**config.mk**
```make
export PLATFORM = ihp-sg13g2
export DESIGN_NAME = uart_recv
export DESIGN_NICKNAME = d
export VERILOG_FILES = /design/src/rtl/uart_recv.sv
export SDC_FILE = /design/constraint.sdc
export NUM_CORES = 1
export LEC_CHECK = 0
export CORE_MARGIN = 30
export CORE_UTILIZATION = 61
export DETAILED_ROUTE_END_ITERATION = 10
export DONT_BUFFER_PORTS = 1
export GPL_ROUTABILITY_DRIVEN = 0
export GPL_TIMING_DRIVEN = 0
export PLACE_DENSITY = 0.81
export SLEW_MARGIN = 30
export SYNTH_ARGS = -nofsm -noshare
export SYNTH_HDL_FRONTEND = slang
export SYNTH_SLANG_ARGS = --single-unit
```
**constraint.sdc**
```tcl
create_clock -name clk -period 1.7 [get_ports clk]
set_input_delay 0.255 -clock clk [delete_from_list [all_inputs] [get_ports clk]]
set_output_delay 0.255 -clock clk [all_outputs]
set_load 0.01 [all_outputs]
```
**src/rtl/uart_recv.sv**
```systemverilog
// 8N1 serial receiver: 16x oversampling, 3-sample majority per bit, start-bit
// validation, framing/overrun pulses, byte delivered under a valid/ack handshake.
//
// state | meaning
// IDLE  | line idle, waiting for rxs low
// START | validating the start bit
// DATA  | sampling the eight data bits, LSB first
// STOP  | sampling the stop bit
// BREAK | stop bit was low; waiting for the line to return high
module uart_recv #(
    parameter int ClkFrequency = 25000000,
    parameter int Baud         = 115200
) (
    input  logic       clk,
    input  logic       rst,
    input  logic       RxD,
    output logic [7:0] RxD_data,
    output logic       RxD_valid,
    input  logic       RxD_ack,
    output logic       RxD_frame_err,
    output logic       RxD_overrun,
    output logic       RxD_busy
);
    localparam int DivRaw = ClkFrequency / (Baud * 16);
    localparam int Div    = (DivRaw < 1) ? 1 : DivRaw;
    localparam int DivW   = (Div > 1) ? $clog2(Div) : 1;
    localparam logic [DivW-1:0] DivLast = DivW'(Div - 1);

    typedef enum logic [2:0] {IDLE, START, DATA, STOP, BREAK} stateType;

    stateType        state, stateNext;
    logic            rxMeta, rxs;
    logic [DivW-1:0] divCnt;
    logic [3:0]      osCnt, osNext;
    logic [2:0]      bitCnt;
    logic [7:0]      shiftReg;
    logic            sampA, sampB;
    logic            tick, sampleA, sampleB, decide, bitEnd, majority;
    logic            stopOk, stopBad;

    // Sample points are named by the count reached on the tick, so the
    // decision tick lands 9 ticks into each bit.
    assign tick     = (state != IDLE) && (divCnt == DivLast);
    assign osNext   = osCnt + 4'd1;
    assign sampleA  = tick && (osNext == 4'd7);
    assign sampleB  = tick && (osNext == 4'd8);
    assign decide   = tick && (osNext == 4'd9);
    assign bitEnd   = tick && (osCnt == 4'd15);
    assign majority = (sampA & sampB) | (sampA & rxs) | (sampB & rxs);
    assign stopOk   = (state == STOP) && decide && majority;
    assign stopBad  = (state == STOP) && decide && !majority;
    assign RxD_busy = (state != IDLE);

    always_ff @(posedge clk) begin
        if (!rst) state <= IDLE;
        else      state <= stateNext;
    end

    always_comb begin
        stateNext = state;
        case (state)
            IDLE:  if (!rxs) stateNext = START;
            START: begin
                if (decide && majority) stateNext = IDLE;
                else if (bitEnd)        stateNext = DATA;
            end
            DATA:  if (bitEnd && bitCnt == 3'd7) stateNext = STOP;
            STOP:  if (decide) stateNext = majority ? IDLE : BREAK;
            BREAK: if (rxs) stateNext = IDLE;
            default: stateNext = IDLE;
        endcase
    end

    always_ff @(posedge clk) begin
        if (!rst) begin
            rxMeta   <= 1'b1;
            rxs      <= 1'b1;
            divCnt   <= '0;
            osCnt    <= '0;
            bitCnt   <= '0;
            shiftReg <= '0;
            sampA    <= 1'b0;
            sampB    <= 1'b0;
        end else begin
            rxMeta <= RxD;
            rxs    <= rxMeta;
            if (state == IDLE) begin
                divCnt <= '0;
                osCnt  <= '0;
            end else if (tick) begin
                divCnt <= '0;
                osCnt  <= osNext;
            end else begin
                divCnt <= divCnt + 1'b1;
            end
            if (state == IDLE || bitEnd) begin
                sampA <= 1'b0;
                sampB <= 1'b0;
            end else begin
                if (sampleA) sampA <= rxs;
                if (sampleB) sampB <= rxs;
            end
            if (state == START && bitEnd)     bitCnt <= '0;
            else if (state == DATA && bitEnd) bitCnt <= bitCnt + 3'd1;
            if (state == DATA && decide) shiftReg[bitCnt] <= majority;
        end
    end

    // A byte completing on the same edge as an ack replaces the old one cleanly.
    always_ff @(posedge clk) begin
        if (!rst) begin
            RxD_data      <= '0;
            RxD_valid     <= 1'b0;
            RxD_frame_err <= 1'b0;
            RxD_overrun   <= 1'b0;
        end else begin
            RxD_frame_err <= stopBad;
            RxD_overrun   <= 1'b0;
            if (stopOk) begin
                RxD_data    <= shiftReg;
                RxD_valid   <= 1'b1;
                RxD_overrun <= RxD_valid & ~RxD_ack;
            end else if (RxD_valid && RxD_ack) begin
                RxD_valid <= 1'b0;
            end
        end
    end
endmodule

```
==> results of run 1 <==
-- sequential cells by signal, indices dropped and copies added (netlist names), 3 cells and up --
name / count
state: 3
osCnt: 4
bitCnt: 3
RxD_data: 8
divCnt: 4
shiftReg: 8
-- synthesized netlist by cell type --
| cell type | n |
|---|---|
| xor2_1 | 2 |
| dfrbpq_1 | 37 |
| nand3_1 | 8 |
| buf_1 | 3 |
| nand2b_1 | 5 |
| mux2_1 | 16 |
| or2_2 | 2 |
| nor3_2 | 1 |
| a21o_1 | 1 |
| tiehi | 1 |
| nand2_2 | 1 |
| nor2b_1 | 2 |
| inv_1 | 8 |
| nor4_2 | 1 |
| or3_2 | 1 |
| nand4_1 | 4 |
| nand2_1 | 12 |
| o21ai_1 | 7 |
| and4_1 | 1 |
| nor4_1 | 1 |
| xnor2_1 | 4 |
| nor2_1 | 15 |
| nand3b_1 | 4 |
| buf_4 | 1 |
| nor3_1 | 17 |
| and3_1 | 2 |
| nand2b_2 | 1 |
| or2_1 | 1 |
| and2_1 | 17 |
| a22oi_1 | 3 |
| a21oi_1 | 8 |
| a221oi_1 | 1 |
-- power groups by stage --
stage	logic [W]	registers [W]	clock network, W
2_1_floorplan	0.0000244	0.00119	0
3_3_place_gp	0.0000286	0.00119	0
3_5_place_dp	0.0000316	0.00119	0
4_1_cts	0.0000316	0.00118	0.000408
5_1_grt	0.0000384	0.00118	0.000437
6_report	0.0000332	0.00118	0.000403
-- final cells by class --
class | count | share of cell area (%)
Sequential cell | 37 | 47.5
Multi-Input combinational cell | 138 | 38.5
Tie cell | 37 | 7.04
Clock buffer | 9 | 3.43
Inverter | 8 | 1.14
Timing Repair Buffer | 5 | 0.952
Buffer | 4 | 0.952
Clock inverter | 3 | 0.428
-- critical path, delay by kind of cell (launching register included) --
kind	cells	cell delay (ns)
simple gates	4	0.57
buf+inv	3	0.49
flops	1	0.23
mux	1	0.18
-- kinds of logic (layout without fill, tap and decap cells) --
| family | count (synthesis) | in the layout | synth area share [%] |
|---|---|---|---|
| and+or+nand+nor | 96 | 96 | 26.6 |
| AOI/OAI and AO/OA | 20 | 20 | 5.82 |
| buffers and inverters | 12 | 29 | 2.37 |
| xor gates and xnor gates | 6 | 6 | 2.59 |
| muxes | 16 | 16 | 8.62 |
| other | 1 | 37 | 0.216 |
| DFF | 37 | 37 | 53.8 |
-- how the worst max path moves through the flow --
| stage | start | endpoint | slack (ns) | cells after the start |
|---|---|---|---|---|
| 3_3_place_gp | divCnt[0] | shiftReg[3] | 0.24 | 5 |
| 3_5_place_dp | divCnt[0] | RxD_data[2] | 0.15 | 8 |
| 6_report | divCnt[0] | RxD_data[4] | 0.11 | 8 |
| 2_1_floorplan | divCnt[0] | shiftReg[0] | 0.44 | 5 |
| 4_1_cts | divCnt[0] | RxD_data[2] | 0.13 | 8 |
| 5_1_grt | divCnt[0] | RxD_data[3] | 0.01 | 8 |
-- routing by layer --
layer	up-vias	GRT usage, %
Metal1	746	-
Metal2	616	12.0
Metal3	47	5.95
Metal4	0	0
Metal5	-	0
-- per-stage QoR --
| stage | hold WS, ns | area [sq um] | total power (W) | cells |
|---|---|---|---|---|
| 2_1_floorplan | 0.253 | 3630 | 0.00122 | 224 |
| 3_3_place_gp | 0.260 | 3630 | 0.00122 | 224 |
| 3_5_place_dp | 0.273 | 3670 | 0.00122 | 229 |
| 4_1_cts | 0.130 | 3810 | 0.00162 | 241 |
| 5_1_grt | 0.114 | 3810 | 0.00165 | 241 |
| 6_report | 0.133 | 3810 | 0.00161 | 241 |
==> run_results.csv, run 1 <==
group,metric,value,unit
die,fp.dieArea,18000,sq um
routing,top_layer,"Metal4",
routing,finalWirelength,5310,um
die,die_w,134,um
finish,utilization,71.8,%
setup_path,r2r_slack,0.11,ns
timing,period_share,93.5,%
clock_network,clk_latency,0.22,ns
power,power.share.sequential,73.0,%
die,initial_utilization,63.4,%
timing,drv_slew,0,
global_routing,overflow,0,
die,coreArea,5310,sq um
run_status,status,"finished clean",
global_routing,antenna_found_initial,0,
clock_network,clock_sinks,37,
setup_path,r2r-end,"RxD_data[4]",
clock_network,cts-root-buf,"buf_4",
setup_path,worstPathCellList,"or2_2, nor4_2, buf_1, nand3_1, buf_4, buf_1, mux2_1, and2_1",
global_routing,grt_pass1_wl,8710,um
power,power_frac_clock,25.0,%
routing,metal4_length,203,um
power,comb_power_share,2.1,%
routing,antenna_left,0,
logic_synthesis,netlist_top_cells_area,"dfrbpq_1, mux2_1, and2_1",
finish,final_cell_mix,"dfrbpq_1, tiehi, nor3_1, and2_1, mux2_1",
clock_network,cts_hold_buf,0,
timing,max_freq,629,MHz
logic_synthesis,syn_area,3370,sq um
die,num_rows,19,
finish,multi_input_area,1470,sq um
power,p_switching,0.000232,W
setup_path,required,1.80,ns
clock_network,ctsLongestPathBuffers,2,
power,switching_share,14.4,%
logic_synthesis,yosys_warnings,1,
timing,hold_viol_final,0,
placed_design,numPortBuffers,0,
die,tapCellCount,0,
clock_network,cts_resized,0,
timing,worstMarginPinSlew,0.472,ns
routing,drtPass1Iterations,4,
setup_path,critPathLaunchType,"register",
finish,syn2layout_area_growth,13.2,%
timing,setup_viol,0,
clock_network,cts_tree,"built",
global_routing,grt_use_total,4.32,%
logic_synthesis,synth.distinct_cells,32,
power,p_leak,108,nW
logic_synthesis,yosys_register_bits,37,
setup_path,cp.arrival,1.69,ns
logic_synthesis,synth_seq_area_share,53.8,%
routing,avgRoutedWirePerCell,22.0,um
finish,regArea,1810,sq um
global_routing,grt_pass1_vias,1427,
worst_hold_path,holdPathEnd,"rxMeta",
finish,diodes,0,
timing,relSlewSlack,81.2,%
power,p_per_area,424,nW/um^2
placed_design,pre_cts_slack,0.152,ns
timing,setup_ws,0.111,ns
die,top_level_ports,16,
timing,final.setup.tns,0,ns
finish,drive_above_1_share,7.05,%
clock_network,h-tree-depth,3,
logic_synthesis,synth.top_cell.area_share,53.8,%
setup_path,cpPeakStageDelay,0.23,ns
routing,metal3WireLength,1990,um
routing,post-route-drc-count,0,
worst_hold_path,hold_depth,1,
clock_network,cts_setup_buffers,0,
clock_network,cts-buffers-inserted,9,
routing,vias_per_cell,5.85,
die,chipHeight,134,um
finish,nNetsFinal,244,
routing,dr_total_vias,1409,
setup_path,worst_path_most_repeated_cell,"buf_1",
routing,drt_iter0_markers,68,
setup_path,path_max_fanout,8,
run,drv_cap,0,
timing,drv_fanout,0,
logic_synthesis,synth.avg_cell_area,17.9,sq um
worst_hold_path,hp-class,"input pin to register",
power,peakVddDrop,0.00320,V
global_routing,grt_start_max_net_pins,9,
setup_path,ff2ff_path_depth,8,
timing,period_needed,1.59,ns
timing,rsz0062_at_grt,"no",
setup_path,worstSetupPathType,"register to register",
power,cellInternalPower,0.00138,W
placed_design,hpwl,4120,um
finish,nFillCells,246,
setup_path,worst_setup_path_end_kind,"register",
logic_synthesis,yosys.area.top_type,"dfrbpq_1",
logic_synthesis,netlist_instances,188,
worst_hold_path,min_from,"RxD",
clock_network,clk_pin_slew_worst_paths,0.04,ns
timing,skew,0.00609,ns
setup_path,timing.rr.start,"divCnt[0]",
routing,wl_metal2,3130,um
setup_path,cpMaxStageDelayCell,"dfrbpq_1",
Note: power is estimated with default switching activity, not from simulation.
==> run 2: changes to the inputs <==
--- a/config.mk
+++ b/config.mk
@@ -5,7 +5,7 @@
 export SDC_FILE = /design/constraint.sdc
 export NUM_CORES = 1
 export LEC_CHECK = 0
-export CORE_MARGIN = 30
+export CORE_MARGIN = 20
 export CORE_UTILIZATION = 61
 export DETAILED_ROUTE_END_ITERATION = 10
 export DONT_BUFFER_PORTS = 1
==> run_results.csv, run 2 (same netlist as run 1, synthesis figures left out) <==
group,metric,value,unit
worst_hold_path,hp-class,"input pin to register",
clock_network,ctsLongestPathBuffers,2,
setup_path,cp.arrival,1.69,ns
setup_path,critPathLaunchType,"register",
setup_path,worst_setup_path_end_kind,"register",
routing,post-route-drc-count,0,
power,p_per_area,419,nW/um^2
routing,finalWirelength,5020,um
finish,reg_top3,"RxD_data (8), shiftReg (8)",
timing,setup_viol,0,
finish,diodes,0,
finish,drive_above_1_share,7.05,%
finish,nFillCells,207,
clock_network,cts_hold_buf,0,
timing,max_freq,629,MHz
setup_path,cpMaxStageDelayCell,"dfrbpq_1",
timing,worstMarginPinSlew,0.513,ns
placed_design,numPortBuffers,0,
clock_network,h-tree-depth,3,
timing,final.setup.tns,0,ns
timing,skew,0.00308,ns
clock_network,clk_latency,0.22,ns
setup_path,path_max_fanout,8,
global_routing,grt_use_total,5.87,%
power,peakVddDrop,0.00327,V
timing,relSlewSlack,79.5,%
clock_network,cts-root-buf,"buf_4",
die,top_level_ports,16,
finish,utilization,75.8,%
die,tapCellCount,0,
clock_network,clk_pin_slew_worst_paths,0.04,ns
clock_network,cts_setup_buffers,0,
timing,drv_slew,0,
timing,period_needed,1.59,ns
routing,avgRoutedWirePerCell,20.8,um
timing,hold_viol_final,0,
run_status,status,"finished clean",
clock_network,clock_sinks,37,
clock_network,cts-buffers-inserted,9,
clock_network,cts_resized,0,
clock_network,cts_tree,"built",
setup_path,cpPeakStageDelay,0.23,ns
power,p_leak,94.3,nW
die,fp.dieArea,13100,sq um
timing,period_share,93.5,%
global_routing,antenna_found_initial,0,
die,chipHeight,114,um
routing,antenna_left,0,
timing,holdWs,0.133,ns
routing,dr_total_vias,1417,
placed_design,hpwl,3830,um
global_routing,grt_pass1_wl,8240,um
global_routing,grt_start_max_net_pins,9,
routing,drtPass1Iterations,4,
die,num_rows,18,
die,die_w,114,um
setup_path,worstSetupPathType,"register to register",
setup_path,worst_path_most_repeated_cell,"buf_1",
run,drv_cap,0,
setup_path,path_buf_inv,3,
power,power.total,0.00160,W
finish,syn2layout_area_growth,13.2,%
finish,nNetsFinal,244,
die,initial_utilization,67.0,%
die,coreArea,5030,sq um
setup_path,worstPathCellList,"or2_2, nor4_2, buf_1, nand3_1, buf_4, buf_1, mux2_1, and2_1",
finish,final_cell_mix,"dfrbpq_1, tiehi, nor3_1, and2_1, mux2_1",
timing,rsz0062_at_grt,"no",
global_routing,grt_pass1_vias,1395,
timing,drv_fanout,0,
global_routing,overflow,0,
timing,setup_ws,0.110,ns
routing,vias_per_cell,5.88,
placed_design,pre_cts_slack,0.153,ns
setup_path,critical-path-top-delay-family,"simple AND/OR/NAND/NOR gates",
setup_path,required,1.80,ns
routing,drt_iter0_markers,127,
[run 2: cell counts in the layout (fill, tap and decap cells not counted)]
Identical to the previous run, type by type.
[run 2: cell type report]
type / instances / area, sq um / area share (%)
flip-flops and latches: 37 / 1810 / 47.5
repair buffers: 5 / 36.3 / 0.952
clock buffers: 9 / 131 / 3.43
multi-input cells: 138 / 1470 / 38.5
inverters: 8 / 43.5 / 1.14
clock inverters: 3 / 16.3 / 0.428
plain buffers: 4 / 36.3 / 0.952
tie cells: 37 / 269 / 7.04
[run 2: where the power goes]
part	switching [W]	internal, W
clock network	0.000187	0.000199
registers	0.00000332	0.00118
logic	0.0000250	0.00000827
[run 2: worst reg2reg max path: stages, from the launching register on]
cell and delay, ns:
dfrbpq_1 0.23, or2_2 0.19, nor4_2 0.18, buf_1 0.21, nand3_1 0.11, buf_4 0.10
buf_1 0.19, mux2_1 0.19, and2_1 0.09
[run 2: path summary, 6_finish.rpt]
check	slack, ns	startpoint	cells past startpoint	to
worst max register to register	0.11	divCnt[0]	8	RxD_data[4]
worst min-delay path	0.13	RxD	1	rxMeta
worst min register to register	0.28	rxMeta	1	rxs
worst max-delay path	0.11	divCnt[0]	8	RxD_data[4]
[run 2: routing by layer]
metal,GRT usage (%),vias up,wire [um]
Metal1,-,748,-
Metal5,0,-,0
Metal3,9.26,53,2250
Metal2,14.7,616,2470
Metal4,0.188,0,303
[run 2: through the flow]
stage,instances,cell area [sq um]
global route,241,3810
global placement,224,3630
detailed placement,229,3670
CTS,241,3810
floorplan,224,3630
finish,241,3810
==> run 3: changes to the inputs <==
--- a/config.mk
+++ b/config.mk
@@ -10,7 +10,6 @@
 export DETAILED_ROUTE_END_ITERATION = 10
 export DONT_BUFFER_PORTS = 1
 export GPL_ROUTABILITY_DRIVEN = 0
-export GPL_TIMING_DRIVEN = 0
 export PLACE_DENSITY = 0.81
 export SLEW_MARGIN = 30
 export SYNTH_ARGS = -nofsm -noshare
==> run_results.csv, run 3 (same netlist as run 1, synthesis figures left out) <==
group,metric,value,unit
clock_network,cts_hold_buf,0,
setup_path,r2r_slack,0.33,ns
timing,period_needed,1.37,ns
global_routing,grt_pass1_vias,1380,
finish,reg_top3,"RxD_data (8), shiftReg (8)",
clock_network,cts-root-buf,"buf_4",
setup_path,worstSetupPathType,"register to register",
run_status,status,"finished clean",
clock_network,h-tree-depth,3,
finish,nNetsFinal,239,
timing,rsz0062_at_grt,"no",
setup_path,crit_end,"RxD_data[5]",
timing,setup_ws,0.330,ns
placed_design,pre_cts_slack,0.360,ns
worst_hold_path,hp-class,"input pin to register",
setup_path,worstPathCellList,"or2_2, nor4_2, nand3_1, buf_1, mux2_1, and2_1",
setup_path,critPathLaunchType,"register",
finish,syn2layout_area_growth,11.9,%
global_routing,grt_start_max_net_pins,23,
setup_path,critical-path-top-delay-family,"simple AND/OR/NAND/NOR gates",
routing,drtPass1Iterations,4,
timing,period_share,80.6,%
global_routing,grt_pass1_wl,8090,um
routing,finalWirelength,4940,um
clock_network,cts_setup_buffers,0,
placed_design,numPortBuffers,0,
placed_design,hpwl,3650,um
setup_path,cpMaxStageDelayCell,"nor4_2",
global_routing,overflow,0,
clock_network,cts-buffers-inserted,9,
routing,drt_iter0_markers,137,
power,p_leak,93.9,nW
finish,fin_cells,236,
placed_design,placed_area,3620,sq um
setup_path,required,1.81,ns
routing,vias_per_cell,5.94,
timing,hold_viol_final,0,
timing,drv_fanout,0,
run,drv_cap,0,
clock_network,cts_resized,0,
timing,worstMarginPinSlew,0.500,ns
routing,post-route-drc-count,0,
clock_network,clk_latency,0.22,ns
setup_path,path_buf_inv,1,
setup_path,r2r-end,"RxD_data[5]",
power,peakVddDrop,0.00454,V
routing,dr_total_vias,1401,
global_routing,antenna_found_initial,0,
die,chipHeight,114,um
timing,setup_viol,0,
die,top_level_ports,16,
setup_path,cpPeakStageDelay,0.25,ns
timing,relSlewSlack,80.1,%
die,fp.dieArea,13100,sq um
clock_network,ctsLongestPathBuffers,2,
setup_path,worstSetupPathDepth,6,
clock_network,cts_tree,"built",
timing,max_freq,730,MHz
timing,skew,0.00319,ns
power,p_per_area,424,nW/um^2
die,die_w,114,um
clock_network,clk_pin_slew_worst_paths,0.04,ns
setup_path,path_max_fanout,6,
setup_path,timing.rr.start,"divCnt[0]",
setup_path,startpoint,"divCnt[0]",
die,coreArea,5030,sq um
setup_path,worst_setup_path_end_kind,"register",
die,tapCellCount,0,
finish,diodes,0,
placed_design,dpl.cell_count,224,
die,num_rows,18,
die,initial_utilization,67.0,%
timing,final.setup.tns,0,ns
clock_network,clock_sinks,37,
setup_path,cp.arrival,1.48,ns
setup_path,ff2ff_path_depth,6,
routing,antenna_left,0,
global_routing,grt_use_total,5.82,%
finish,final_cell_mix,"dfrbpq_1, tiehi, nor3_1, and2_1, mux2_1",
finish,drive_above_1_share,6.78,%
timing,drv_slew,0,
finish,finish.instance_area,3770,sq um
routing,avgRoutedWirePerCell,20.9,um
==> run 3: cell type report <==
class	count	area, sq um
Timing Repair Buffer	4	29.0
Multi-Input combinational cell	138	1470
Sequential cell	37	1810
Clock buffer	9	131
Fill cell	222	1260
Inverter	8	43.5
Tie cell	37	269
Clock inverter	3	16.3
==> run 3: where the power goes <==
group | total, W | switching [W] | internal (W)
clock network | 0.000393 | 0.000194 | 0.000199
registers | 0.00118 | 0.00000346 | 0.00118
logic | 0.0000269 | 0.0000199 | 0.00000690
==> run 3: worst register-to-register path: cells and delay by family (launching register included) <==
kind	cells	stage delay, ns
multiplexers	1	0.17
AND/OR/NAND/NOR	4	0.68
buffers and inverters	1	0.18
flip-flops	1	0.22
==> run 3: per-layer routing <==
layer,wire length [um],track usage [%],vias up
Metal1,-,-,740
Metal2,2500,14.6,603
Metal3,2130,9.20,58
Metal4,316,0.150,0
Metal5,0,0,-
==> run 3: how the worst min path moves through the flow <==
stage | startpoint | end | cells after the start | slack, ns
after detailed placement | rxMeta | rxs | 1 | 0.27
after global routing | rst | rxs | 1 | 0.1
after floorplan | rxMeta | rxs | 1 | 0.25
after CTS | rst | rxMeta | 1 | 0.11
after global placement | rxMeta | rxs | 1 | 0.26
final | rst | rxMeta | 1 | 0.11
==> run 3: metrics by stage <==
step / total power (W) / hold slack [ns] / util (%)
after floorplan: 0.00122 / 0.253 / -
after global placement: 0.00122 / 0.255 / 72.0
after global routing: 0.00165 / 0.0978 / 74.9
after CTS: 0.00161 / 0.114 / 74.9
final: 0.00160 / 0.111 / 74.9
after detailed placement: 0.00122 / 0.271 / 72.0
